The PDK used here is IHP SG13G2 with a modified .lib file: the timing, capacitance and power values were changed, while the .lef, .gds and wire RC files are unchanged. All results below are for the modified .lib, and differ from what the original PDK gives.

--- src/rtl/unidad_logico_aritmetica_secuencial.sv ---
// Registered, handshaked ALU with valid/ready on both sides.
// Single-cycle opcodes complete on accept; MUL runs N shift-add steps before completing.
module unidad_logico_aritmetica_secuencial #(
   parameter int unsigned N  = 8,
   parameter int unsigned SW = $clog2(N)
) (
   input  logic          clk,
   input  logic          rst_n,
   input  logic          valid_in,
   output logic          ready_out,
   input  logic [N-1:0]  numero1,
   input  logic [N-1:0]  numero2,
   input  logic [3:0]    ALUControl,
   input  logic [SW-1:0] desplazamiento,
   output logic          valid_out,
   input  logic          ready_in,
   output logic [N-1:0]  resultado,
   output logic          flagNegativo,
   output logic          flagCero,
   output logic          flagOverflow,
   output logic          flagCarry
);

   localparam int unsigned CW = $clog2(N);
   localparam logic [3:0] OpMul = 4'b1110;
   localparam logic [3:0] OpCmp = 4'b1111;
   localparam logic [CW-1:0] LastStep = CW'(N - 1);

   typedef enum logic {
      IDLE,
      MUL
   } estado_t;

   estado_t estado;
   logic [CW-1:0] contador;
   logic [2*N-1:0] multiplicando;
   logic [2*N-1:0] acumulador;
   logic [N-1:0] multiplicador;

   logic acepta;
   logic [N:0] suma;
   logic [N:0] resta;
   logic signed [N-1:0] aSigned;
   logic signed [N-1:0] bSigned;
   logic [2*N-1:0] acumSig;

   logic [N-1:0] resComb;
   logic [N-1:0] valorFlags;
   logic overflowComb;
   logic carryComb;

   assign ready_out = (estado == IDLE) && (!valid_out || ready_in);
   assign acepta    = valid_in && ready_out;

   // Extra top bit holds carry-out for ADD and borrow for SUB/CMP.
   assign suma    = {1'b0, numero1} + {1'b0, numero2};
   assign resta   = {1'b0, numero1} - {1'b0, numero2};
   assign aSigned = numero1;
   assign bSigned = numero2;

   assign acumSig = multiplicador[0] ? (acumulador + multiplicando) : acumulador;

   always_comb begin
      resComb      = '0;
      overflowComb = 1'b0;
      carryComb    = 1'b0;
      case (ALUControl)
         4'b0000: resComb = numero1 & numero2;
         4'b0001: resComb = numero1 | numero2;
         4'b0010: resComb = numero1 ^ numero2;
         4'b0011: resComb = ~numero1;
         4'b0100: resComb = numero1 >> desplazamiento;
         4'b0101: resComb = numero1 << desplazamiento;
         4'b0110: resComb = numero2 >> desplazamiento;
         4'b0111: resComb = numero2 << desplazamiento;
         4'b1000: begin
            resComb      = suma[N-1:0];
            carryComb    = suma[N];
            overflowComb = (numero1[N-1] == numero2[N-1]) && (suma[N-1] != numero1[N-1]);
         end
         4'b1001: begin
            resComb      = resta[N-1:0];
            carryComb    = !resta[N];
            overflowComb = (numero1[N-1] != numero2[N-1]) && (resta[N-1] != numero1[N-1]);
         end
         4'b1010: resComb = aSigned >>> desplazamiento;
         4'b1011: resComb = numero1 << desplazamiento;
         4'b1100: resComb = bSigned >>> desplazamiento;
         4'b1101: resComb = numero2 << desplazamiento;
         4'b1111: begin
            resComb      = numero1;
            carryComb    = !resta[N];
            overflowComb = (numero1[N-1] != numero2[N-1]) && (resta[N-1] != numero1[N-1]);
         end
         default: resComb = '0;
      endcase
      // CMP reports A but flags the difference.
      valorFlags = (ALUControl == OpCmp) ? resta[N-1:0] : resComb;
   end

   always_ff @(posedge clk or negedge rst_n) begin
      if (!rst_n) begin
         estado        <= IDLE;
         contador      <= '0;
         multiplicando <= '0;
         multiplicador <= '0;
         acumulador    <= '0;
         valid_out     <= 1'b0;
         resultado     <= '0;
         flagNegativo  <= 1'b0;
         flagCero      <= 1'b0;
         flagOverflow  <= 1'b0;
         flagCarry     <= 1'b0;
      end else begin
         unique case (estado)
            IDLE: begin
               if (acepta) begin
                  if (ALUControl == OpMul) begin
                     multiplicando <= {{N{1'b0}}, numero1};
                     multiplicador <= numero2;
                     acumulador    <= '0;
                     contador      <= '0;
                     valid_out     <= 1'b0;
                     estado        <= MUL;
                  end else begin
                     resultado    <= resComb;
                     flagNegativo <= valorFlags[N-1];
                     flagCero     <= (valorFlags == '0);
                     flagOverflow <= overflowComb;
                     flagCarry    <= carryComb;
                     valid_out    <= 1'b1;
                  end
               end else if (ready_in) begin
                  valid_out <= 1'b0;
               end
            end
            MUL: begin
               acumulador    <= acumSig;
               multiplicando <= multiplicando << 1;
               multiplicador <= multiplicador >> 1;
               contador      <= contador + 1'b1;
               if (ready_in) begin
                  valid_out <= 1'b0;
               end
               if (contador == LastStep) begin
                  resultado    <= acumSig[N-1:0];
                  flagNegativo <= acumSig[N-1];
                  flagCero     <= (acumSig[N-1:0] == '0);
                  flagOverflow <= (acumSig[2*N-1:N] != '0);
                  flagCarry    <= (acumSig[2*N-1:N] != '0);
                  valid_out    <= 1'b1;
                  contador     <= '0;
                  estado       <= IDLE;
               end
            end
            default: estado <= IDLE;
         endcase
      end
   end

endmodule
--- config.mk ---
export PLATFORM = ihp-sg13g2
export DESIGN_NAME = unidad_logico_aritmetica_secuencial
export DESIGN_NICKNAME = d
export VERILOG_FILES = /design/src/rtl/unidad_logico_aritmetica_secuencial.sv
export SDC_FILE = /design/constraint.sdc
export NUM_CORES = 1
export LEC_CHECK = 0
export ABC_AREA = 1
export BUFFER_PORTS_ARGS = -buffer_cell sg13g2_buf_2
export CAP_MARGIN = 15
export CORE_MARGIN = 20
export CORE_UTILIZATION = 62
export DETAILED_ROUTE_END_ITERATION = 6
export LIB_FILES = /design/modified/sg13g2_stdcell_typ_1p20V_25C.lib
export PLACE_DENSITY = 0.93
export SETUP_SLACK_MARGIN = 0.05
export SLEW_MARGIN = 15
export SYNTH_ARGS = -nofsm -noshare
export SYNTH_HDL_FRONTEND = slang
export SYNTH_SLANG_ARGS = --single-unit
--- constraint.sdc ---
create_clock -name clk -period 1.9 [get_ports clk]
set_input_delay 0.285 -clock clk [delete_from_list [all_inputs] [get_ports clk]]
set_output_delay 0.285 -clock clk [all_outputs]
set_load 0.05 [all_outputs]
--- ihp-sg13g2_excerpts/config.mk ---
# Some lines of ihp-sg13g2/config.mk
# A value set with ?= is a default, which the design's own settings replace.
export DONT_USE_CELLS += \
sg13g2_lgcp_1 \
sg13g2_sighold \
sg13g2_slgcp_1 \
sg13g2_dfrbp_2
export IO_PLACER_V ?= Metal2
export IO_PLACER_H ?= Metal3
export CORE_MARGIN ?= 17.5
export PLACE_DENSITY ?= 0.65
export MIN_ROUTING_LAYER    ?= Metal2
export MAX_ROUTING_LAYER    ?= Metal5
--- ihp-sg13g2_excerpts/tech.lef ---
# Some lines of ihp-sg13g2/lef/sg13g2_tech.lef
LAYER Metal1
  TYPE ROUTING ;
  DIRECTION HORIZONTAL ;
  PITCH 0.42 ;
  WIDTH 0.16 ;
END Metal1
LAYER Metal2
  TYPE ROUTING ;
  DIRECTION VERTICAL ;
  PITCH 0.48 ;
  WIDTH 0.20 ;
END Metal2
LAYER Metal3
  TYPE ROUTING ;
  DIRECTION HORIZONTAL ;
  PITCH 0.42 ;
  WIDTH 0.20 ;
END Metal3
LAYER Metal4
  TYPE ROUTING ;
  DIRECTION VERTICAL ;
  PITCH 0.48 ;
  WIDTH 0.20 ;
END Metal4
LAYER Metal5
  TYPE ROUTING ;
  DIRECTION HORIZONTAL ;
  PITCH 0.42 ;
  WIDTH 0.20 ;
END Metal5
# Some lines of ihp-sg13g2/lef/sg13g2_stdcell.lef
SITE CoreSite
  CLASS CORE ;
  SIZE 0.48 BY 3.78 ;
END CoreSite
--- ihp-sg13g2_excerpts/setRC.tcl ---
# Some lines of ihp-sg13g2/setRC.tcl
# Resistance in kohm and capacitance in pF, per um of wire. Final timing uses extracted values instead.
set_layer_rc -layer Metal2 -resistance 2.53519E-03 -capacitance 1.69121E-04
set_layer_rc -layer Metal3 -resistance 1.54329E-03 -capacitance 1.82832E-04
set_layer_rc -layer Metal4 -resistance 6.31424E-04 -capacitance 1.66454E-04
set_layer_rc -layer Metal5 -resistance 6.84051E-04 -capacitance 8.57431E-05
set_wire_rc -signal -resistance 2.07259E-03 -capacitance 1.73072E-04
set_wire_rc -clock -resistance 2.48603E-03 -capacitance 1.44812E-04
--- ihp-sg13g2_excerpts/modified/cells.lib ---
/* modified .lib (not the original values) */
/* Excerpt of the modified library that the flow read. Cells: for some kinds of gate, the type with
   the most total area after synthesis of run 1. It also covers part of the worst setup path after
   synthesis of run 1. Delay tables are given for some arcs of that path, cut to the rows and
   columns near its slews and loads. Where several tables fit an arc's edges, the slowest sets its
   delay; tables that set no delay on this path are left out. The other tables are samples, cut to
   their first index points. Everything else is left out. */
/* /design/modified/sg13g2_stdcell_typ_1p20V_25C.lib (modified) */
library (sg13g2_stdcell_typ_1p20V_25C) {
  delay_model : table_lookup;
  capacitive_load_unit (1,pf);
  leakage_power_unit : "1pW";
  time_unit : "1ns";
  voltage_unit : "1V";
  nom_voltage : 1.2;
  power_lut_template (POWER_7x7ds1) {
    variable_1 : input_transition_time;
    variable_2 : total_output_net_capacitance;
  }
  lu_table_template (TIMING_DELAY_7x7ds1) {
    variable_1 : input_net_transition;
    variable_2 : total_output_net_capacitance;
  }
  power_lut_template (passive_POWER_7x1ds1) {
    variable_1 : input_transition_time;
  }
  cell (sg13g2_a21oi_1) {
    area : 9.072;
    cell_leakage_power : 174.005;
    pin (Y) {
      direction : "output";
      function : "!((A1*A2)+B1)";
    }
    pin (A1) {
      direction : "input";
      capacitance : 0.00319476;
    }
    pin (A2) {
      direction : "input";
      capacitance : 0.00323246;
    }
    pin (B1) {
      direction : "input";
      capacitance : 0.00305099;
    }
  }
  cell (sg13g2_a22oi_1) {
    area : 10.8486;
    pin (Y) {
      direction : "output";
      function : "!((A1*A2)+(B1*B2))";
      timing () {
        related_pin : "B2";
        timing_sense : negative_unate;
        timing_type : combinational;
        when : "(A1 * !A2)";
        cell_rise (TIMING_DELAY_7x7ds1) {
          index_1 ("0.0186, 0.0966");
          index_2 ("0.001, 0.0234");
          values ( \
            "0.0347025, 0.128717", \
            "0.05447, 0.153824" \
          );
        }
      }
    }
    pin (A1) {
      direction : "input";
      capacitance : 0.00328983;
    }
    pin (A2) {
      direction : "input";
      capacitance : 0.00328143;
    }
    pin (B1) {
      direction : "input";
      capacitance : 0.00322014;
    }
    pin (B2) {
      direction : "input";
      capacitance : 0.00319631;
    }
  }
  cell (sg13g2_and2_1) {
    area : 9.072;
    cell_leakage_power : 199.535;
    pin (X) {
      direction : "output";
      function : "(A*B)";
      timing () {
        related_pin : "A";
        timing_sense : positive_unate;
        timing_type : combinational;
        cell_rise (TIMING_DELAY_7x7ds1) {
          index_1 ("0.0186, 0.0966");
          index_2 ("0.001, 0.0234, 0.039");
          values ( \
            "0.0510491, 0.104013, 0.137664", \
            "0.0758351, 0.129549, 0.163141" \
          );
        }
      }
    }
    pin (A) {
      direction : "input";
      capacitance : 0.00246628;
    }
    pin (B) {
      direction : "input";
      capacitance : 0.00246004;
    }
  }
  cell (sg13g2_buf_1) {
    area : 7.2576;
    cell_leakage_power : 161.063;
    pin (X) {
      direction : "output";
      function : "A";
    }
    pin (A) {
      direction : "input";
      capacitance : 0.00185598;
    }
  }
  cell (sg13g2_buf_4) {
    area : 14.5152;
    pin (X) {
      direction : "output";
      function : "A";
      timing () {
        related_pin : "A";
        timing_sense : positive_unate;
        timing_type : combinational;
        cell_fall (TIMING_DELAY_7x7ds1) {
          index_1 ("0.0186, 0.0966");
          index_2 ("0.001, 0.0936");
          values ( \
            "0.0437112, 0.0886522", \
            "0.0698916, 0.115539" \
          );
        }
      }
    }
    pin (A) {
      direction : "input";
      capacitance : 0.00303576;
    }
  }
  cell (sg13g2_dfrbpq_1) {
    area : 48.9888;
    cell_leakage_power : 602.409;
    pin (Q) {
      direction : "output";
      function : "IQ";
      timing () {
        related_pin : "CLK";
        timing_sense : non_unate;
        timing_type : rising_edge;
        cell_rise (TIMING_DELAY_7x7ds1) {
          index_1 ("0.0186, 0.0966");
          index_2 ("0.001, 0.0234, 0.039");
          values ( \
            "0.132865, 0.188323, 0.225141", \
            "0.164801, 0.220747, 0.257664" \
          );
        }
      }
    }
    pin (CLK) {
      direction : "input";
      capacitance : 0.00315744;
      internal_power () {
        rise_power (passive_POWER_7x1ds1) {
          index_1 ("0.0186, 0.0966");
          values ( \
            "0.00927931, 0.00895482" \
          );
        }
      }
    }
    pin (D) {
      direction : "input";
      capacitance : 0.00161837;
    }
    pin (RESET_B) {
      direction : "input";
      capacitance : 0.00579879;
    }
    ff (IQ,IQN) {
      clear : "RESET_B'";
      clocked_on : "CLK";
      next_state : "D";
    }
  }
  cell (sg13g2_inv_1) {
    area : 5.4432;
    cell_leakage_power : 48.5125;
    pin (Y) {
      direction : "output";
      function : "!(A)";
    }
    pin (A) {
      direction : "input";
      capacitance : 0.00223661;
    }
  }
  cell (sg13g2_inv_2) {
    area : 7.2576;
    pin (Y) {
      direction : "output";
      function : "!(A)";
      timing () {
        related_pin : "A";
        timing_sense : negative_unate;
        timing_type : combinational;
        cell_fall (TIMING_DELAY_7x7ds1) {
          index_1 ("0.0186, 0.0966");
          index_2 ("0.001, 0.0468");
          values ( \
            "0.0152265, 0.0630669", \
            "0.0301119, 0.103179" \
          );
        }
      }
    }
    pin (A) {
      direction : "input";
      capacitance : 0.00442641;
    }
  }
  cell (sg13g2_mux2_1) {
    area : 18.144;
    cell_leakage_power : 216.778;
    pin (X) {
      direction : "output";
      function : "(!S*A0)+(S*A1)";
      timing () {
        related_pin : "A0";
        timing_sense : positive_unate;
        timing_type : combinational;
        cell_rise (TIMING_DELAY_7x7ds1) {
          index_1 ("0.0186, 0.0966, 0.174");
          index_2 ("0.001, 0.0234, 0.039");
          values ( \
            "0.0606548, 0.114873, 0.148953", \
            "0.08792, 0.142394, 0.176548", \
            "0.106474, 0.161633, 0.195897" \
          );
        }
      }
    }
    pin (A0) {
      direction : "input";
      capacitance : 0.0025303;
    }
    pin (A1) {
      direction : "input";
      capacitance : 0.002625;
    }
    pin (S) {
      direction : "input";
      capacitance : 0.00459578;
    }
  }
  cell (sg13g2_nand2_1) {
    area : 7.2576;
    cell_leakage_power : 108.057;
    pin (Y) {
      direction : "output";
      function : "!(A*B)";
      timing () {
        related_pin : "A";
        timing_sense : negative_unate;
        timing_type : combinational;
        cell_fall (TIMING_DELAY_7x7ds1) {
          index_1 ("0.0186, 0.0966, 0.174");
          index_2 ("0.001, 0.0234");
          values ( \
            "0.0274359, 0.112969", \
            "0.0481674, 0.150695", \
            "0.0598532, 0.18309" \
          );
        }
      }
      internal_power () {
        related_pin : "B";
        rise_power (POWER_7x7ds1) {
          index_1 ("0.0186, 0.0966, 0.174");
          index_2 ("0.001, 0.0234");
          values ( \
            "0.00239769, 0.00257904", \
            "0.00221017, 0.00241171", \
            "0.00235317, 0.00233591" \
          );
        }
      }
    }
    pin (A) {
      direction : "input";
      capacitance : 0.00253962;
    }
    pin (B) {
      direction : "input";
      capacitance : 0.00262075;
    }
  }
  cell (sg13g2_nand3_1) {
    area : 9.072;
    pin (Y) {
      direction : "output";
      function : "!(A*B*C)";
      timing () {
        related_pin : "A";
        timing_sense : negative_unate;
        timing_type : combinational;
        cell_fall (TIMING_DELAY_7x7ds1) {
          index_1 ("0.0186, 0.0966");
          index_2 ("0.001, 0.0234");
          values ( \
            "0.0399759, 0.164021", \
            "0.0631727, 0.197544" \
          );
        }
      }
    }
    pin (A) {
      direction : "input";
      capacitance : 0.0025342;
    }
    pin (B) {
      direction : "input";
      capacitance : 0.00264835;
    }
    pin (C) {
      direction : "input";
      capacitance : 0.00262167;
    }
  }
  cell (sg13g2_nor2_1) {
    area : 7.2576;
    cell_leakage_power : 67.168;
    pin (Y) {
      direction : "output";
      function : "!(A+B)";
      internal_power () {
        related_pin : "B";
        rise_power (POWER_7x7ds1) {
          index_1 ("0.0186, 0.0966, 0.174");
          index_2 ("0.001, 0.0234");
          values ( \
            "0.0019538, 0.00231924", \
            "0.00188083, 0.00209769", \
            "0.00201561, 0.00207834" \
          );
        }
      }
    }
    pin (A) {
      direction : "input";
      capacitance : 0.00316231;
    }
    pin (B) {
      direction : "input";
      capacitance : 0.00303582;
    }
  }
  cell (sg13g2_nor2_2) {
    area : 10.8864;
    pin (Y) {
      direction : "output";
      function : "!(A+B)";
      timing () {
        related_pin : "B";
        timing_sense : negative_unate;
        timing_type : combinational;
        cell_fall (TIMING_DELAY_7x7ds1) {
          index_1 ("0.0186, 0.0966, 0.174");
          index_2 ("0.001, 0.0234");
          values ( \
            "0.019362, 0.0466582", \
            "0.0378606, 0.0853088", \
            "0.0476102, 0.110607" \
          );
        }
      }
    }
    pin (A) {
      direction : "input";
      capacitance : 0.00603545;
    }
    pin (B) {
      direction : "input";
      capacitance : 0.00582849;
    }
  }
  cell (sg13g2_o21ai_1) {
    area : 9.072;
    cell_leakage_power : 112.71;
    pin (Y) {
      direction : "output";
      function : "!((A1+A2)*B1)";
      timing () {
        related_pin : "A1";
        timing_sense : negative_unate;
        timing_type : combinational;
        cell_rise (TIMING_DELAY_7x7ds1) {
          index_1 ("0.0186, 0.0966, 0.174");
          index_2 ("0.001, 0.0234, 0.039");
          values ( \
            "0.0648363, 0.216918, 0.321054", \
            "0.0924879, 0.248351, 0.352762", \
            "0.110467, 0.275252, 0.380045" \
          );
        }
      }
    }
    pin (A1) {
      direction : "input";
      capacitance : 0.00333783;
    }
    pin (A2) {
      direction : "input";
      capacitance : 0.00330719;
    }
    pin (B1) {
      direction : "input";
      capacitance : 0.00317753;
    }
  }
  cell (sg13g2_or2_1) {
    area : 9.072;
    cell_leakage_power : 181.534;
    pin (X) {
      direction : "output";
      function : "(A+B)";
      timing () {
        related_pin : "A";
        timing_sense : positive_unate;
        timing_type : combinational;
        cell_rise (TIMING_DELAY_7x7ds1) {
          index_1 ("0.0186, 0.0966");
          index_2 ("0.001, 0.0234");
          values ( \
            "0.0417114, 0.0905323", \
            "0.0692125, 0.118421" \
          );
        }
      }
    }
    pin (A) {
      direction : "input";
      capacitance : 0.00212313;
    }
    pin (B) {
      direction : "input";
      capacitance : 0.00197552;
    }
  }
  cell (sg13g2_xnor2_1) {
    area : 14.5152;
    cell_leakage_power : 165.552;
    pin (Y) {
      direction : "output";
      function : "!(A^B)";
      timing () {
        related_pin : "A";
        timing_sense : non_unate;
        timing_type : combinational;
        cell_rise (TIMING_DELAY_7x7ds1) {
          index_1 ("0.0186, 0.0966, 0.174");
          index_2 ("0.001, 0.0234");
          values ( \
            "0.0516763, 0.177094", \
            "0.0778409, 0.207654", \
            "0.0940948, 0.234049" \
          );
        }
      }
    }
    pin (A) {
      direction : "input";
      capacitance : 0.0053407;
    }
    pin (B) {
      direction : "input";
      capacitance : 0.00483389;
    }
  }
}
The following results are with the modified .lib, not the original.
# Use of the excerpt's cells after synthesis of run 1
[synth_cell_usage] cell_type="dfrbpq_1" n=57 total_area_um2=2792.4
[synth_cell_usage] cell_type="nand2_1" n=134 total_area_um2=972.5
[synth_cell_usage] cell_type="nor2_1" n=121 total_area_um2=878.2
[synth_cell_usage] cell_type="a21oi_1" n=91 total_area_um2=825.6
[synth_cell_usage] cell_type="inv_1" n=96 total_area_um2=522.5
[synth_cell_usage] cell_type="o21ai_1" n=56 total_area_um2=508.0
[synth_cell_usage] cell_type="buf_1" n=31 total_area_um2=225.0
[synth_cell_usage] cell_type="nand3_1" n=24 total_area_um2=217.7
[synth_cell_usage] cell_type="xnor2_1" n=13 total_area_um2=188.7
[synth_cell_usage] cell_type="a22oi_1" n=13 total_area_um2=141.0
[synth_cell_usage] cell_type="nor2_2" n=12 total_area_um2=130.6
[synth_cell_usage] cell_type="and2_1" n=14 total_area_um2=127.0
[synth_cell_usage] cell_type="mux2_1" n=7 total_area_um2=127.0
[synth_cell_usage] cell_type="inv_2" n=9 total_area_um2=65.3
[synth_cell_usage] cell_type="buf_4" n=4 total_area_um2=58.1
[synth_cell_usage] cell_type="or2_1" n=2 total_area_um2=18.1
[synth_cell_usage] cell_type="other types (17)" n=121 total_area_um2=1516.8
[synth_cell_usage] cell_type="total" n=805 total_area_um2=9314.6

# Worst setup path after synthesis of run 1, arc by arc
# Ideal clock, no wire load.
[synth_path_start] path_kind="input port to flip-flop" port_arrival_ns=0.2850
[synth_arcs] cell_type="buf_4" pins="A -> X" edge_in_out="fall -> fall" input_transition_ns=0.0000 output_load_pF=0.0205 cell_delay_ns=0.0469 t_out_ns=0.3319
[synth_arcs] cell_type="nand2_1" pins="B -> Y" edge_in_out="fall -> rise" input_transition_ns=0.0210 output_load_pF=0.0045 cell_delay_ns=0.0340 t_out_ns=0.3658
[synth_arcs] cell_type="inv_2" pins="A -> Y" edge_in_out="rise -> fall" input_transition_ns=0.0291 output_load_pF=0.0149 cell_delay_ns=0.0328 t_out_ns=0.3986
[synth_arcs] cell_type="nor2_2" pins="B -> Y" edge_in_out="fall -> rise" input_transition_ns=0.0266 output_load_pF=0.0166 cell_delay_ns=0.0799 t_out_ns=0.4785
[synth_arcs] cell_type="inv_2" pins="A -> Y" edge_in_out="rise -> fall" input_transition_ns=0.0847 output_load_pF=0.0089 cell_delay_ns=0.0398 t_out_ns=0.5183
[synth_arcs] cell_type="nor2_2" pins="B -> Y" edge_in_out="fall -> rise" input_transition_ns=0.0273 output_load_pF=0.0080 cell_delay_ns=0.0540 t_out_ns=0.5723
[synth_arcs] cell_type="nor2_2" pins="B -> Y" edge_in_out="rise -> fall" input_transition_ns=0.0548 output_load_pF=0.0089 cell_delay_ns=0.0409 t_out_ns=0.6132
[synth_arcs] cell_type="nor2_2" pins="B -> Y" edge_in_out="fall -> rise" input_transition_ns=0.0275 output_load_pF=0.0045 cell_delay_ns=0.0434 t_out_ns=0.6566
[synth_arcs] cell_type="inv_2" pins="A -> Y" edge_in_out="rise -> fall" input_transition_ns=0.0389 output_load_pF=0.0086 cell_delay_ns=0.0281 t_out_ns=0.6847
[synth_arcs] cell_type="a21o_1" pins="A1 -> X" edge_in_out="fall -> fall" input_transition_ns=0.0200 output_load_pF=0.0079 cell_delay_ns=0.0796 t_out_ns=0.7643
[synth_arcs] cell_type="a21o_1" pins="A1 -> X" edge_in_out="fall -> fall" input_transition_ns=0.0300 output_load_pF=0.0079 cell_delay_ns=0.0824 t_out_ns=0.8467
[synth_arcs] cell_type="nand3_1" pins="A -> Y" edge_in_out="fall -> rise" input_transition_ns=0.0298 output_load_pF=0.0026 cell_delay_ns=0.0306 t_out_ns=0.8774
[synth_arcs] cell_type="nand3_1" pins="A -> Y" edge_in_out="rise -> fall" input_transition_ns=0.0330 output_load_pF=0.0030 cell_delay_ns=0.0554 t_out_ns=0.9327
[synth_arcs] cell_type="a21oi_1" pins="B1 -> Y" edge_in_out="fall -> rise" input_transition_ns=0.0473 output_load_pF=0.0026 cell_delay_ns=0.0453 t_out_ns=0.9780
[synth_arcs] cell_type="nand4_1" pins="A -> Y" edge_in_out="rise -> fall" input_transition_ns=0.0377 output_load_pF=0.0088 cell_delay_ns=0.1154 t_out_ns=1.0934
[synth_arcs] cell_type="nor3_2" pins="C -> Y" edge_in_out="fall -> rise" input_transition_ns=0.1222 output_load_pF=0.0026 cell_delay_ns=0.0800 t_out_ns=1.1734
[synth_arcs] cell_type="nand4_1" pins="A -> Y" edge_in_out="rise -> fall" input_transition_ns=0.0682 output_load_pF=0.0032 cell_delay_ns=0.0837 t_out_ns=1.2572
[synth_arcs] cell_type="a21oi_1" pins="A1 -> Y" edge_in_out="fall -> rise" input_transition_ns=0.0736 output_load_pF=0.0026 cell_delay_ns=0.0530 t_out_ns=1.3102
[synth_arcs] cell_type="nand2_1" pins="A -> Y" edge_in_out="rise -> fall" input_transition_ns=0.0364 output_load_pF=0.0031 cell_delay_ns=0.0406 t_out_ns=1.3508
[synth_arcs] cell_type="a22oi_1" pins="B2 -> Y" edge_in_out="fall -> rise" input_transition_ns=0.0314 output_load_pF=0.0016 cell_delay_ns=0.0405 t_out_ns=1.3913
[synth_capture] arrival_time_ns=1.3913 required_ns=1.7966 slack_ns=0.4053

The following results are with the modified .lib, not the original.
==> results of run 1 <==
## critical path: cells and delay by family, from the launching register on
| family | cells | cell delay [ns] |
|---|---|---|
| xor gates and xnor gates | 2 | 0.25 |
| DFF | 1 | 0.18 |
| and+or+nand+nor | 11 | 0.70 |
| AOI/OAI and AO/OA | 7 | 0.46 |
## cell families (layout without fill, tap and decap cells)
kind of cell,after synthesis,count (layout)
and+or+nand+nor,357,357
DFF,57,57
AOI/OAI and AO/OA,218,218
muxes,7,7
buffers and inverters,147,222
xor gates and xnor gates,19,19
## how the worst max path moves through the flow
stage	cells after the start	start	end
after floorplan	20	numero1[1]	flagCero
after global placement	17	ALUControl[1]	flagCero
after detailed placement	17	ALUControl[0]	flagCero
after CTS	23	acumulador[1]	flagCarry
after global routing	23	multiplicando[0]	flagOverflow
final	20	acumulador[2]	flagOverflow
## registers in the layout, summed over array words and instances, names as in the netlist
signal / flops
flagOverflow: 1
valid_out: 1
estado: 1
flagCarry: 1
multiplicador: 8
flagCero: 1
contador: 3
multiplicando: 16
acumulador: 16
flagNegativo: 1
resultado: 8
## metal layers
layer,wire length [microns],up-vias,share of wire
Metal5,3,-,0.00014
Metal1,-,2839,-
Metal2,10520,2695,0.49
Metal3,8665,427,0.40
Metal4,2373,2,0.11
## final cells by class
cell class	instances	area (sq um)	share of cell area
clock buffers	24	493.5	0.04842
flip-flops and latches	57	2792	0.2740
repair buffers	92	740.3	0.07264
multi-input cells	601	5567	0.5462
inverters	106	598.8	0.05875
## Yosys cell counts
library cell       n
sg13g2_a21o_1     18
sg13g2_a21oi_1    91
sg13g2_a21oi_2    16
sg13g2_a221oi_1   24
sg13g2_a22oi_1    13
sg13g2_and2_1     14
sg13g2_buf_1      31
sg13g2_buf_2       4
sg13g2_buf_4       4
sg13g2_buf_8       2
sg13g2_dfrbpq_1   57
sg13g2_inv_1      96
sg13g2_inv_2       9
sg13g2_inv_4       1
sg13g2_mux2_1      7
sg13g2_nand2_1   134
sg13g2_nand2_2    12
sg13g2_nand2b_1   14
sg13g2_nand3_1    24
sg13g2_nand3b_1    2
sg13g2_nand4_1     9
sg13g2_nor2_1    121
sg13g2_nor2_2     12
sg13g2_nor2b_1     5
sg13g2_nor3_1      4
sg13g2_nor3_2      1
sg13g2_nor4_1      1
sg13g2_nor4_2      1
sg13g2_o21ai_1    56
sg13g2_or2_1       2
sg13g2_or4_1       1
sg13g2_xnor2_1    13
sg13g2_xor2_1      6
## power by group
part | internal (mW) | switching [mW]
clock network | 1.06 | 0.353
registers | 2.00 | 0.233
logic | 0.982 | 1.84
## metrics by stage
step / area [sq um] / setup WS, ns
after detailed placement: 9689 / 0.08847
after floorplan: 9315 / 0.4053
after global routing: 10190 / 0.05186
final: 10190 / 0.2030
after global placement: 9689 / 0.1856
after CTS: 10180 / 0.1686
==> flow_metrics.py, run 1 <==
metrics = {
    "detailed_routing": {
        "detail_route.iter0.violations": 470,
        "detail_route.first_pass.iterations": 5,
        "post_drt_via_cell_ratio": 6.776,
        "wl_per_cell_microns": 24.50,
        "post-route-drc-count": 0,
        "route.vias.total": 5963,
        "antenna_violating_nets_post_route": 0,
        "routed_wl_microns": 21560,
    },
    "global_route": {
        "grt_util_metal2": 0.2917,
        "number_of_global_route_vias_before_repair": 5552,
        "gr-max-usage-layer": "Metal2",
        "grt_util_metal4": 0.01509,
        "grt_use_metal3": 0.1544,
        "grt_remaining_overflow": 0,
        "grt_start_max_net_pins": 17,
        "global_route_wire_length_before_repair_microns": 34240,
        "grt_antenna_before_repair": 0,
        "grt_util_all_layers": 0.1106,
    },
    "worst_setup_path": {
        "cp.arrival_ns": 1.80,
        "worst_setup_sp_type": "flip-flop",
        "critical_path_class": "reg2reg",
        "kind_of_end_point_of_the_critical_path": "flip-flop",
        "timing.rr.start": "acumulador[2]",
        "crit_path_top_delay_cell": "sg13g2_dfrbpq_1",
        "path_max_fanout": 4,
        "reg2reg_to": "flagOverflow",
        "rr_worst_depth": 20,
        "worst_path_largest_cell_delay_ns": 0.18,
        "timing.critical_path.required_ns": 2.00,
        "reg2reg_slack_ns": 0.20,
        "path_cells": "xor2_1 > nand2_1 > nand2_2 > a21oi_2 > a21oi_2 > nand2_2 > a21oi_2 > nand2_1 > a21oi_2 > nand2_2 > nand2_2 > a21oi_1 > xor2_1 > a21oi_1 > nor2_1 > nand2_1 > nand2_1 > nand2_1 > nor2_2 > a21oi_1",
        "cp_common_cell": "sg13g2_nand2_1",
    },
    "flow_run": {
        "maxCapViolCount": 0,
    },
    "clock_network": {
        "tritoncts": "built",
        "worst_skew_pair_later_pin_latency_ns": 0.20,
        "clockBufferDepth": 2,
        "cts.sink_count": 57,
        "cts_root_buf": "sg13g2_buf_4",
        "post_cts_resize_count": 0,
        "htree_levels": 4,
        "numCtsBuffers": 17,
        "clk_pin_slew_ns": 0.02,
        "cts_post_setup_buffers_inserted": 0,
        "post_cts_hold_buffer_count": 0,
    },
    "synthesis": {
        "largest_family_of_logic_cells_by_synthesized_area": "simple AND/OR/NAND/NOR gates",
        "mean_area_per_synthesized_cell_sq_um": 11.57,
        "synth.lib_cells_used.distinct": 33,
        "synth-xor-area-share": 0.02961,
        "number_of_instances_in_the_synthesized_netlist": 805,
        "synth_seq_area_share": 0.2998,
        "synth_compound_area_frac": 0.2452,
        "ys_seq_elements": 57,
        "netlist.area_leader.share": 0.2998,
        "synth.area.mux_share": 0.01364,
        "synthesis.area_sq_um": 9315,
        "synth_fp_nets": 832,
        "yosys_warnings": 1,
        "synthTopCellsByArea": "sg13g2_dfrbpq_1, sg13g2_nand2_1, sg13g2_nor2_1",
        "synth_simple_gate_area_share": 0.3082,
        "synthDominantAreaCellType": "sg13g2_dfrbpq_1",
    },
    "sta": {
        "finalHoldViolations": 0,
        "rel_slew_slack": 0.8492,
        "timing.clock.skew_ns": 0.004740,
        "rsz0062_at_grt": "no",
        "finalMaxSlewViolations": 0,
        "fin_hold_ws_ns": 0.2338,
        "endpoints_failing_setup": 0,
        "period_needed_ns": 1.697,
        "max_freq_mhz": 589.3,
        "timing_worst_slew_pin_value_ns": 0.3782,
        "final.setup.tns_ns": 0,
        "drv_fanout": 1,
        "layout_worst_path_cycle_share": 0.8932,
    },
    "layout": {
        "drive_above_1_share": 0.1341,
        "fillCellCount": 714,
        "final_core_utilization": 0.7106,
        "final_cell_mix": "sg13g2_nand2_1, sg13g2_nor2_1, sg13g2_inv_1, sg13g2_a21oi_1, sg13g2_dfrbpq_1",
        "mostFrequentLayoutCell": "sg13g2_nand2_1",
        "syn_to_final_growth_pct": 9.408,
        "final_nets": 902,
        "fin_cells": 880,
        "diodes": 0,
    },
    "die": {
        "die_h_microns": 162.6,
        "core-area_sq_um": 14340,
        "placementRows": 31,
        "die-width_microns": 162.6,
        "start_util": 0.6495,
        "dieArea_sq_um": 26430,
        "nWellTaps": 0,
        "io-pin-count": 41,
    },
    "power": {
        "finalPower_mw": 6.468,
        "total_leakage_power_nw": 412.6,
        "powerDensity_nw_per_um2": 634.7,
        "power.ir.vdd_worst_uv": 13810,
    },
    "status": {
        "result_of_the_run": "finished, violations left",
        "violations": "max-fanout violations",
    },
    "placement": {
        "place_inst": 856,
        "detailedPlacementHpwl_microns": 17080,
        "placement.io_buffers": 40,
        "gp_congestion": 0.5478,
    },
    "hold_path": {
        "hold_path.class": "in2async",
    },
}
Power figures use the tool's default switching activity.
==> run 2, diff against run 1 <==
RECOVER_POWER = 100   (was unset)
The following results are with the modified .lib, not the original.
==> run 2 against run 1 <==
  * The run still ends with max-fanout violations unresolved
  * Cell area decreased by 0.68%
  * Non-clock buffer count unchanged
  * Flip-flop and latch count is the same
  * Count of clock-buffer cells in the layout did not move
  * Worst hold slack improved by 0.0091 ns
  * Die area is the same
  * Critical path type is now in2reg
  * Critical endpoint is now flagCero
  * Largest cell class unchanged
==> flow_metrics.py, run 2 (synthesis gave the netlist of run 1 again) <==
metrics = {
    "status": {
        "result_of_the_run": "finished, violations left",
        "violations": "max-fanout violations",
    },
    "power": {
        "power.ir.vdd_worst_uv": 13570,
        "powerDensity_nw_per_um2": 632.6,
        "total_leakage_power_nw": 410.3,
    },
    "worst_setup_path": {
        "critical_path_class": "in2reg",
        "rr_worst_depth": 21,
        "timing.critical_path.required_ns": 2.00,
        "crit_path_top_delay_cell": "sg13g2_nor4_2",
        "startpoint": "ALUControl[0]",
        "timing.rr.start": "acumulador[2]",
        "path_cells": "buf_1 > inv_1 > nor2_1 > nand2_1 > nand2_1 > nor2_1 > a21oi_1 > nor3_1 > nand2_1 > nand3_1 > nor4_2 > nand3b_1 > nor3_1 > nand4_1 > a21oi_1 > nand2_1 > a22oi_1",
        "worst_path_largest_cell_delay_ns": 0.23,
        "cp.arrival_ns": 1.84,
        "worst_setup_sp_type": "input pin",
        "reg2reg_slack_ns": 0.19,
        "reg2reg_to": "flagOverflow",
        "kind_of_end_point_of_the_critical_path": "flip-flop",
        "path_max_fanout": 7,
        "cp_common_cell": "sg13g2_nand2_1",
    },
    "layout": {
        "diodes": 0,
        "drive_above_1_share": 0.1057,
        "fillCellCount": 738,
        "final_cell_mix": "sg13g2_nand2_1, sg13g2_nor2_1, sg13g2_inv_1, sg13g2_a21oi_1, sg13g2_buf_1",
        "mostFrequentLayoutCell": "sg13g2_nand2_1",
        "syn_to_final_growth_pct": 8.667,
        "reg.largest.list": "acumulador: 16 flops, multiplicando: 16 flops",
        "final_nets": 902,
    },
    "clock_network": {
        "worst_skew_pair_later_pin_latency_ns": 0.20,
        "post_cts_hold_buffer_count": 0,
        "cts_root_buf": "sg13g2_buf_4",
        "cts.sink_count": 57,
        "htree_levels": 4,
        "numCtsBuffers": 17,
        "clockBufferDepth": 2,
        "clk_pin_slew_ns": 0.02,
        "tritoncts": "built",
    },
    "hold_path": {
        "hold_path.startpoint": "multiplicador[1]",
        "endpoint_of_the_worst_hold_timing_path": "multiplicador[1]",
        "hold_path.class": "reg2reg",
        "holdPathStages": 2,
    },
    "sta": {
        "max_freq_mhz": 573.5,
        "final.setup.tns_ns": 0,
        "timing.clock.skew_ns": 0.004919,
        "period_needed_ns": 1.744,
        "timing_worst_slew_pin_value_ns": 0.3751,
        "endpoints_failing_setup": 0,
        "finalMaxSlewViolations": 0,
        "finalHoldViolations": 0,
        "drv_fanout": 1,
        "rsz0062_at_grt": "no",
        "setup_ws_ns": 0.1562,
        "fin_hold_ws_ns": 0.2430,
        "rel_slew_slack": 0.8504,
        "layout_worst_path_cycle_share": 0.9178,
    },
    "die": {
        "io-pin-count": 41,
        "die-width_microns": 162.6,
        "dieArea_sq_um": 26430,
        "placementRows": 31,
        "core-area_sq_um": 14340,
        "die_h_microns": 162.6,
        "start_util": 0.6495,
        "nWellTaps": 0,
    },
    "global_route": {
        "grt_antenna_before_repair": 0,
        "grt_util_all_layers": 0.1106,
        "global_route_wire_length_before_repair_microns": 34240,
        "grt_remaining_overflow": 0,
        "grt_start_max_net_pins": 17,
        "number_of_global_route_vias_before_repair": 5552,
    },
    "detailed_routing": {
        "route.vias.total": 5950,
        "detail_route.first_pass.iterations": 5,
        "post_drt_via_cell_ratio": 6.761,
        "detail_route.iter0.violations": 481,
        "routed_length_on_metal2_microns": 10260,
        "metal3_length_microns": 8627,
        "wl_metal4_microns": 2590,
        "routed_wl_microns": 21490,
        "antenna_violating_nets_post_route": 0,
        "post-route-drc-count": 0,
        "wl_per_cell_microns": 24.42,
    },
    "placement": {
        "gp_congestion": 0.5478,
        "placement.setup.worst_slack_ns": 0.08847,
        "detailedPlacementHpwl_microns": 17080,
        "placement.io_buffers": 40,
    },
    "flow_run": {
        "maxCapViolCount": 0,
    },
}
run 2: layout make-up:
class,count,area [sq um],area share
Multi-Input combinational cell,601,5534,0.5467
Timing Repair Buffer,92,709.4,0.07008
Sequential cell,57,2792,0.2759
Inverter,106,593.3,0.05861
Clock buffer,24,493.5,0.04875
run 2: worst max path at each step:
stage,end,slack [ns]
global placement,flagCero,0.19
global route,flagOverflow,0.03
detailed placement,flagCero,0.09
CTS,flagCarry,0.17
floorplan,flagCero,0.41
finish,flagCero,0.16
run 2: per-layer routing:
layer,up-vias,track usage,part of all wire
Metal1,2837,-,-
Metal2,2670,0.2917,0.48
Metal3,434,0.1544,0.40
Metal4,9,0.01509,0.12
Metal5,-,0,0.00070
run 2: power breakdown:
| part | total, mW | internal (mW) | switching, mW |
|---|---|---|---|
| sequential | 2.23 | 2.00 | 0.231 |
| clock | 1.42 | 1.06 | 0.354 |
| combinational | 2.75 | 0.935 | 1.82 |
| total | 6.40 | 4.00 | 2.40 |
run 2: metrics by stage:
step	total power [mW]	util	cells	instance area, sq um
final	6.404	0.7058	880	10120
after global routing	6.779	0.7058	880	10120
after CTS	6.415	0.7099	880	10180
after detailed placement	4.927	0.6755	856	9689
after global placement	4.772	0.6755	856	9689
after floorplan	4.154	-	805	9315
run 2: worst max-delay path, delay by kind of cell:
kind / cells / cell delay [ns]
AND/OR/NAND/NOR: 12 / 1.20
AO/OA/AOI/OAI: 3 / 0.21
buffers and inverters: 2 / 0.15
run 2: repair_timing:
action                     CTS  global route
setup buffers                0             0
gates resized for setup      0             2
setup endpoints to repair    0             2
==> run 3, diff against run 2 <==
--- a/config.mk
+++ b/config.mk
@@ -11,6 +11,6 @@
 export CORE_MARGIN = 20
-export CORE_UTILIZATION = 62
+export CORE_UTILIZATION = 64
 export DETAILED_ROUTE_END_ITERATION = 6
 export LIB_FILES = /design/modified/sg13g2_stdcell_typ_1p20V_25C.lib
-export PLACE_DENSITY = 0.93
+export PLACE_DENSITY = 0.95
 export RECOVER_POWER = 100
==> constraint.sdc (replaced) <==
create_clock -name clk -period 2.13 [get_ports clk]
set_input_delay 0.1065 -clock clk [delete_from_list [all_inputs] [get_ports clk]]
set_output_delay 0.1065 -clock clk [all_outputs]
set_load 0.05 [all_outputs]
The following results are with the modified .lib, not the original.
==> run 3 against run 2 <==
  * The run still ends with max-fanout violations unresolved
  * Sequential share of layout area about the same
  * Flip-flop and latch count is the same
  * Wire length grew 6.5%
  * Worst setup slack better by 0.15 ns
  * Sequential power is 11% lower
  * Critical path depth up 7
  * Via count up 3.7%
  * Global-route usage up 1.0 points
  * Clock power is 11% lower
  * Cell area fell by 0.16%
  * Total power down 10%
==> flow_metrics.py, run 3 (synthesis gave the netlist of run 1 again) <==
metrics = {
    "global_route": {
        "grt_remaining_overflow": 0,
        "grt_util_all_layers": 0.1208,
        "grt_start_max_net_pins": 17,
        "global_route_wire_length_before_repair_microns": 36400,
        "number_of_global_route_vias_before_repair": 5636,
        "grt_antenna_before_repair": 0,
    },
    "layout": {
        "diodes": 0,
        "reg.largest.list": "acumulador: 16 flops, multiplicando: 16 flops",
        "final_design_area_no_fill_sq_um": 10110,
        "drive_above_1_share": 0.1010,
        "fin_cells": 881,
        "final_nets": 903,
        "mostFrequentLayoutCell": "sg13g2_nand2_1",
        "syn_to_final_growth_pct": 8.492,
        "seqCellArea_sq_um": 2792,
        "final_cell_mix": "sg13g2_nand2_1, sg13g2_nor2_1, sg13g2_inv_1, sg13g2_a21oi_1, sg13g2_buf_1",
        "final_core_utilization": 0.7158,
        "area_used_by_multi_input_combinational_logic_sq_um": 5510,
        "fillCellCount": 645,
    },
    "worst_setup_path": {
        "worst_setup_sp_type": "flip-flop",
        "worst_path_largest_cell_delay_ns": 0.19,
        "path_cells": "nand2_1 > inv_2 > a21oi_1 > inv_1 > nand2_1 > nand2_1 > a21oi_1 > a21oi_1 > nand2_1 > a21oi_2 > inv_1 > a21oi_2 > nand2_1 > a21oi_1 > nand2_1 > a21oi_2 > nand2_1 > a21oi_1 > or2_1 > nand2_1 > nand2_1 > nand2_1 > nor2_2 > a21oi_1",
        "crit_path_top_delay_cell": "sg13g2_dfrbpq_1",
        "timing.rr.start": "multiplicando[0]",
        "reg2reg_slack_ns": 0.31,
        "timing.critical_path.required_ns": 2.23,
        "cp.arrival_ns": 1.92,
        "worst-path-buf-inv": 3,
        "cp_common_cell": "sg13g2_nand2_1",
        "reg2reg_to": "flagOverflow",
        "critical_path_class": "reg2reg",
        "kind_of_end_point_of_the_critical_path": "flip-flop",
        "rr_worst_depth": 24,
        "path_max_fanout": 4,
        "worst_path_dominant_cell_family": "simple AND/OR/NAND/NOR gates",
    },
    "status": {
        "violations": "max-fanout violations",
        "result_of_the_run": "finished, violations left",
    },
    "power": {
        "powerDensity_nw_per_um2": 567.8,
        "power.ir.vdd_worst_uv": 9528,
        "total_leakage_power_nw": 412.0,
    },
    "detailed_routing": {
        "detail_route.iter0.violations": 585,
        "antenna_violating_nets_post_route": 0,
        "post_drt_via_cell_ratio": 7.005,
        "detail_route.first_pass.iterations": 5,
        "route.vias.total": 6171,
        "wl_per_cell_microns": 25.98,
        "routed_wl_microns": 22880,
        "post-route-drc-count": 0,
    },
    "die": {
        "core-area_sq_um": 14120,
        "placementRows": 31,
        "dieArea_sq_um": 25810,
        "die_h_microns": 160.6,
        "nWellTaps": 0,
        "start_util": 0.6598,
        "die-width_microns": 160.6,
        "io-pin-count": 41,
    },
    "hold_path": {
        "endpoint_of_the_worst_hold_timing_path": "valid_out",
        "holdPathStages": 3,
        "hold_path.startpoint": "ready_in",
        "hold_path.class": "in2reg",
    },
    "placement": {
        "dpl_cell_area_sq_um": 9696,
        "place_inst": 857,
        "gp_congestion": 0.5364,
        "placement.io_buffers": 40,
        "placement.setup.worst_slack_ns": 0.4231,
        "detailedPlacementHpwl_microns": 17490,
    },
    "sta": {
        "finalHoldViolations": 0,
        "layout_worst_path_cycle_share": 0.8560,
        "max_freq_mhz": 548.5,
        "rel_slew_slack": 0.8439,
        "drv_fanout": 1,
        "period_needed_ns": 1.823,
        "timing_worst_slew_pin_value_ns": 0.3915,
        "endpoints_failing_setup": 0,
        "setup_ws_ns": 0.3067,
        "final.setup.tns_ns": 0,
        "rsz0062_at_grt": "no",
        "timing.clock.skew_ns": 0.003482,
        "finalMaxSlewViolations": 0,
    },
    "clock_network": {
        "tritoncts": "built",
        "post_cts_hold_buffer_count": 0,
        "clockBufferDepth": 2,
        "cts.sink_count": 57,
        "post_cts_resize_count": 0,
        "numCtsBuffers": 17,
        "worst_skew_pair_later_pin_latency_ns": 0.20,
        "htree_levels": 4,
        "cts_post_setup_buffers_inserted": 0,
        "cts_root_buf": "sg13g2_buf_4",
        "clk_pin_slew_ns": 0.02,
    },
    "flow_run": {
        "maxCapViolCount": 0,
    },
}
run 3: changes by cell type in the layout (fill, tap and decap cells not counted), sizes merged:
cell / change
buf: +1
run 3: where the power goes:
part	internal [mW]	switching [mW]
clock	0.948	0.315
sequential	1.78	0.209
combinational	0.821	1.66
total	3.55	2.18
run 3: worst max path at each step:
| stage | startpoint | end | slack (ns) | cells after the start |
|---|---|---|---|---|
| after floorplan | multiplicando[0] | flagCarry | 0.77 | 24 |
| after global placement | ALUControl[3] | flagCero | 0.51 | 19 |
| after detailed placement | ALUControl[3] | flagCero | 0.42 | 19 |
| after CTS | acumulador[1] | flagOverflow | 0.46 | 25 |
| after global routing | acumulador[1] | flagOverflow | 0.14 | 25 |
| final | multiplicando[0] | flagOverflow | 0.31 | 24 |
run 3: area by class of cell:
cell class / count / share of cell area
timing repair buffer: 93 / 0.07110
sequential: 57 / 0.2763
clock buffer: 24 / 0.04883
inverter: 106 / 0.05853
multi-input combinational: 601 / 0.5452
run 3: stage by stage:
stage | power [mW] | hold slack, ns
4_1_cts | 5.763 | 0.06353
3_3_place_gp | 4.247 | 0.2311
5_1_grt | 6.054 | 0.05945
2_1_floorplan | 3.706 | 0.1890
3_5_place_dp | 4.374 | 0.2322
6_report | 5.738 | 0.07598
run 3: metal layers:
metal | up-vias | GRT usage | wire, microns
Metal2 | 2780 | 0.3337 | 10760
Metal3 | 536 | 0.1595 | 8848
Metal4 | 16 | 0.01336 | 3208
Metal1 | 2839 | - | -
Metal5 | - | 0 | 64
run 3: worst min-delay path: stages:
cell           delay, ns
sg13g2_buf_2        0.04
sg13g2_inv_1        0.03
sg13g2_a21o_1       0.08
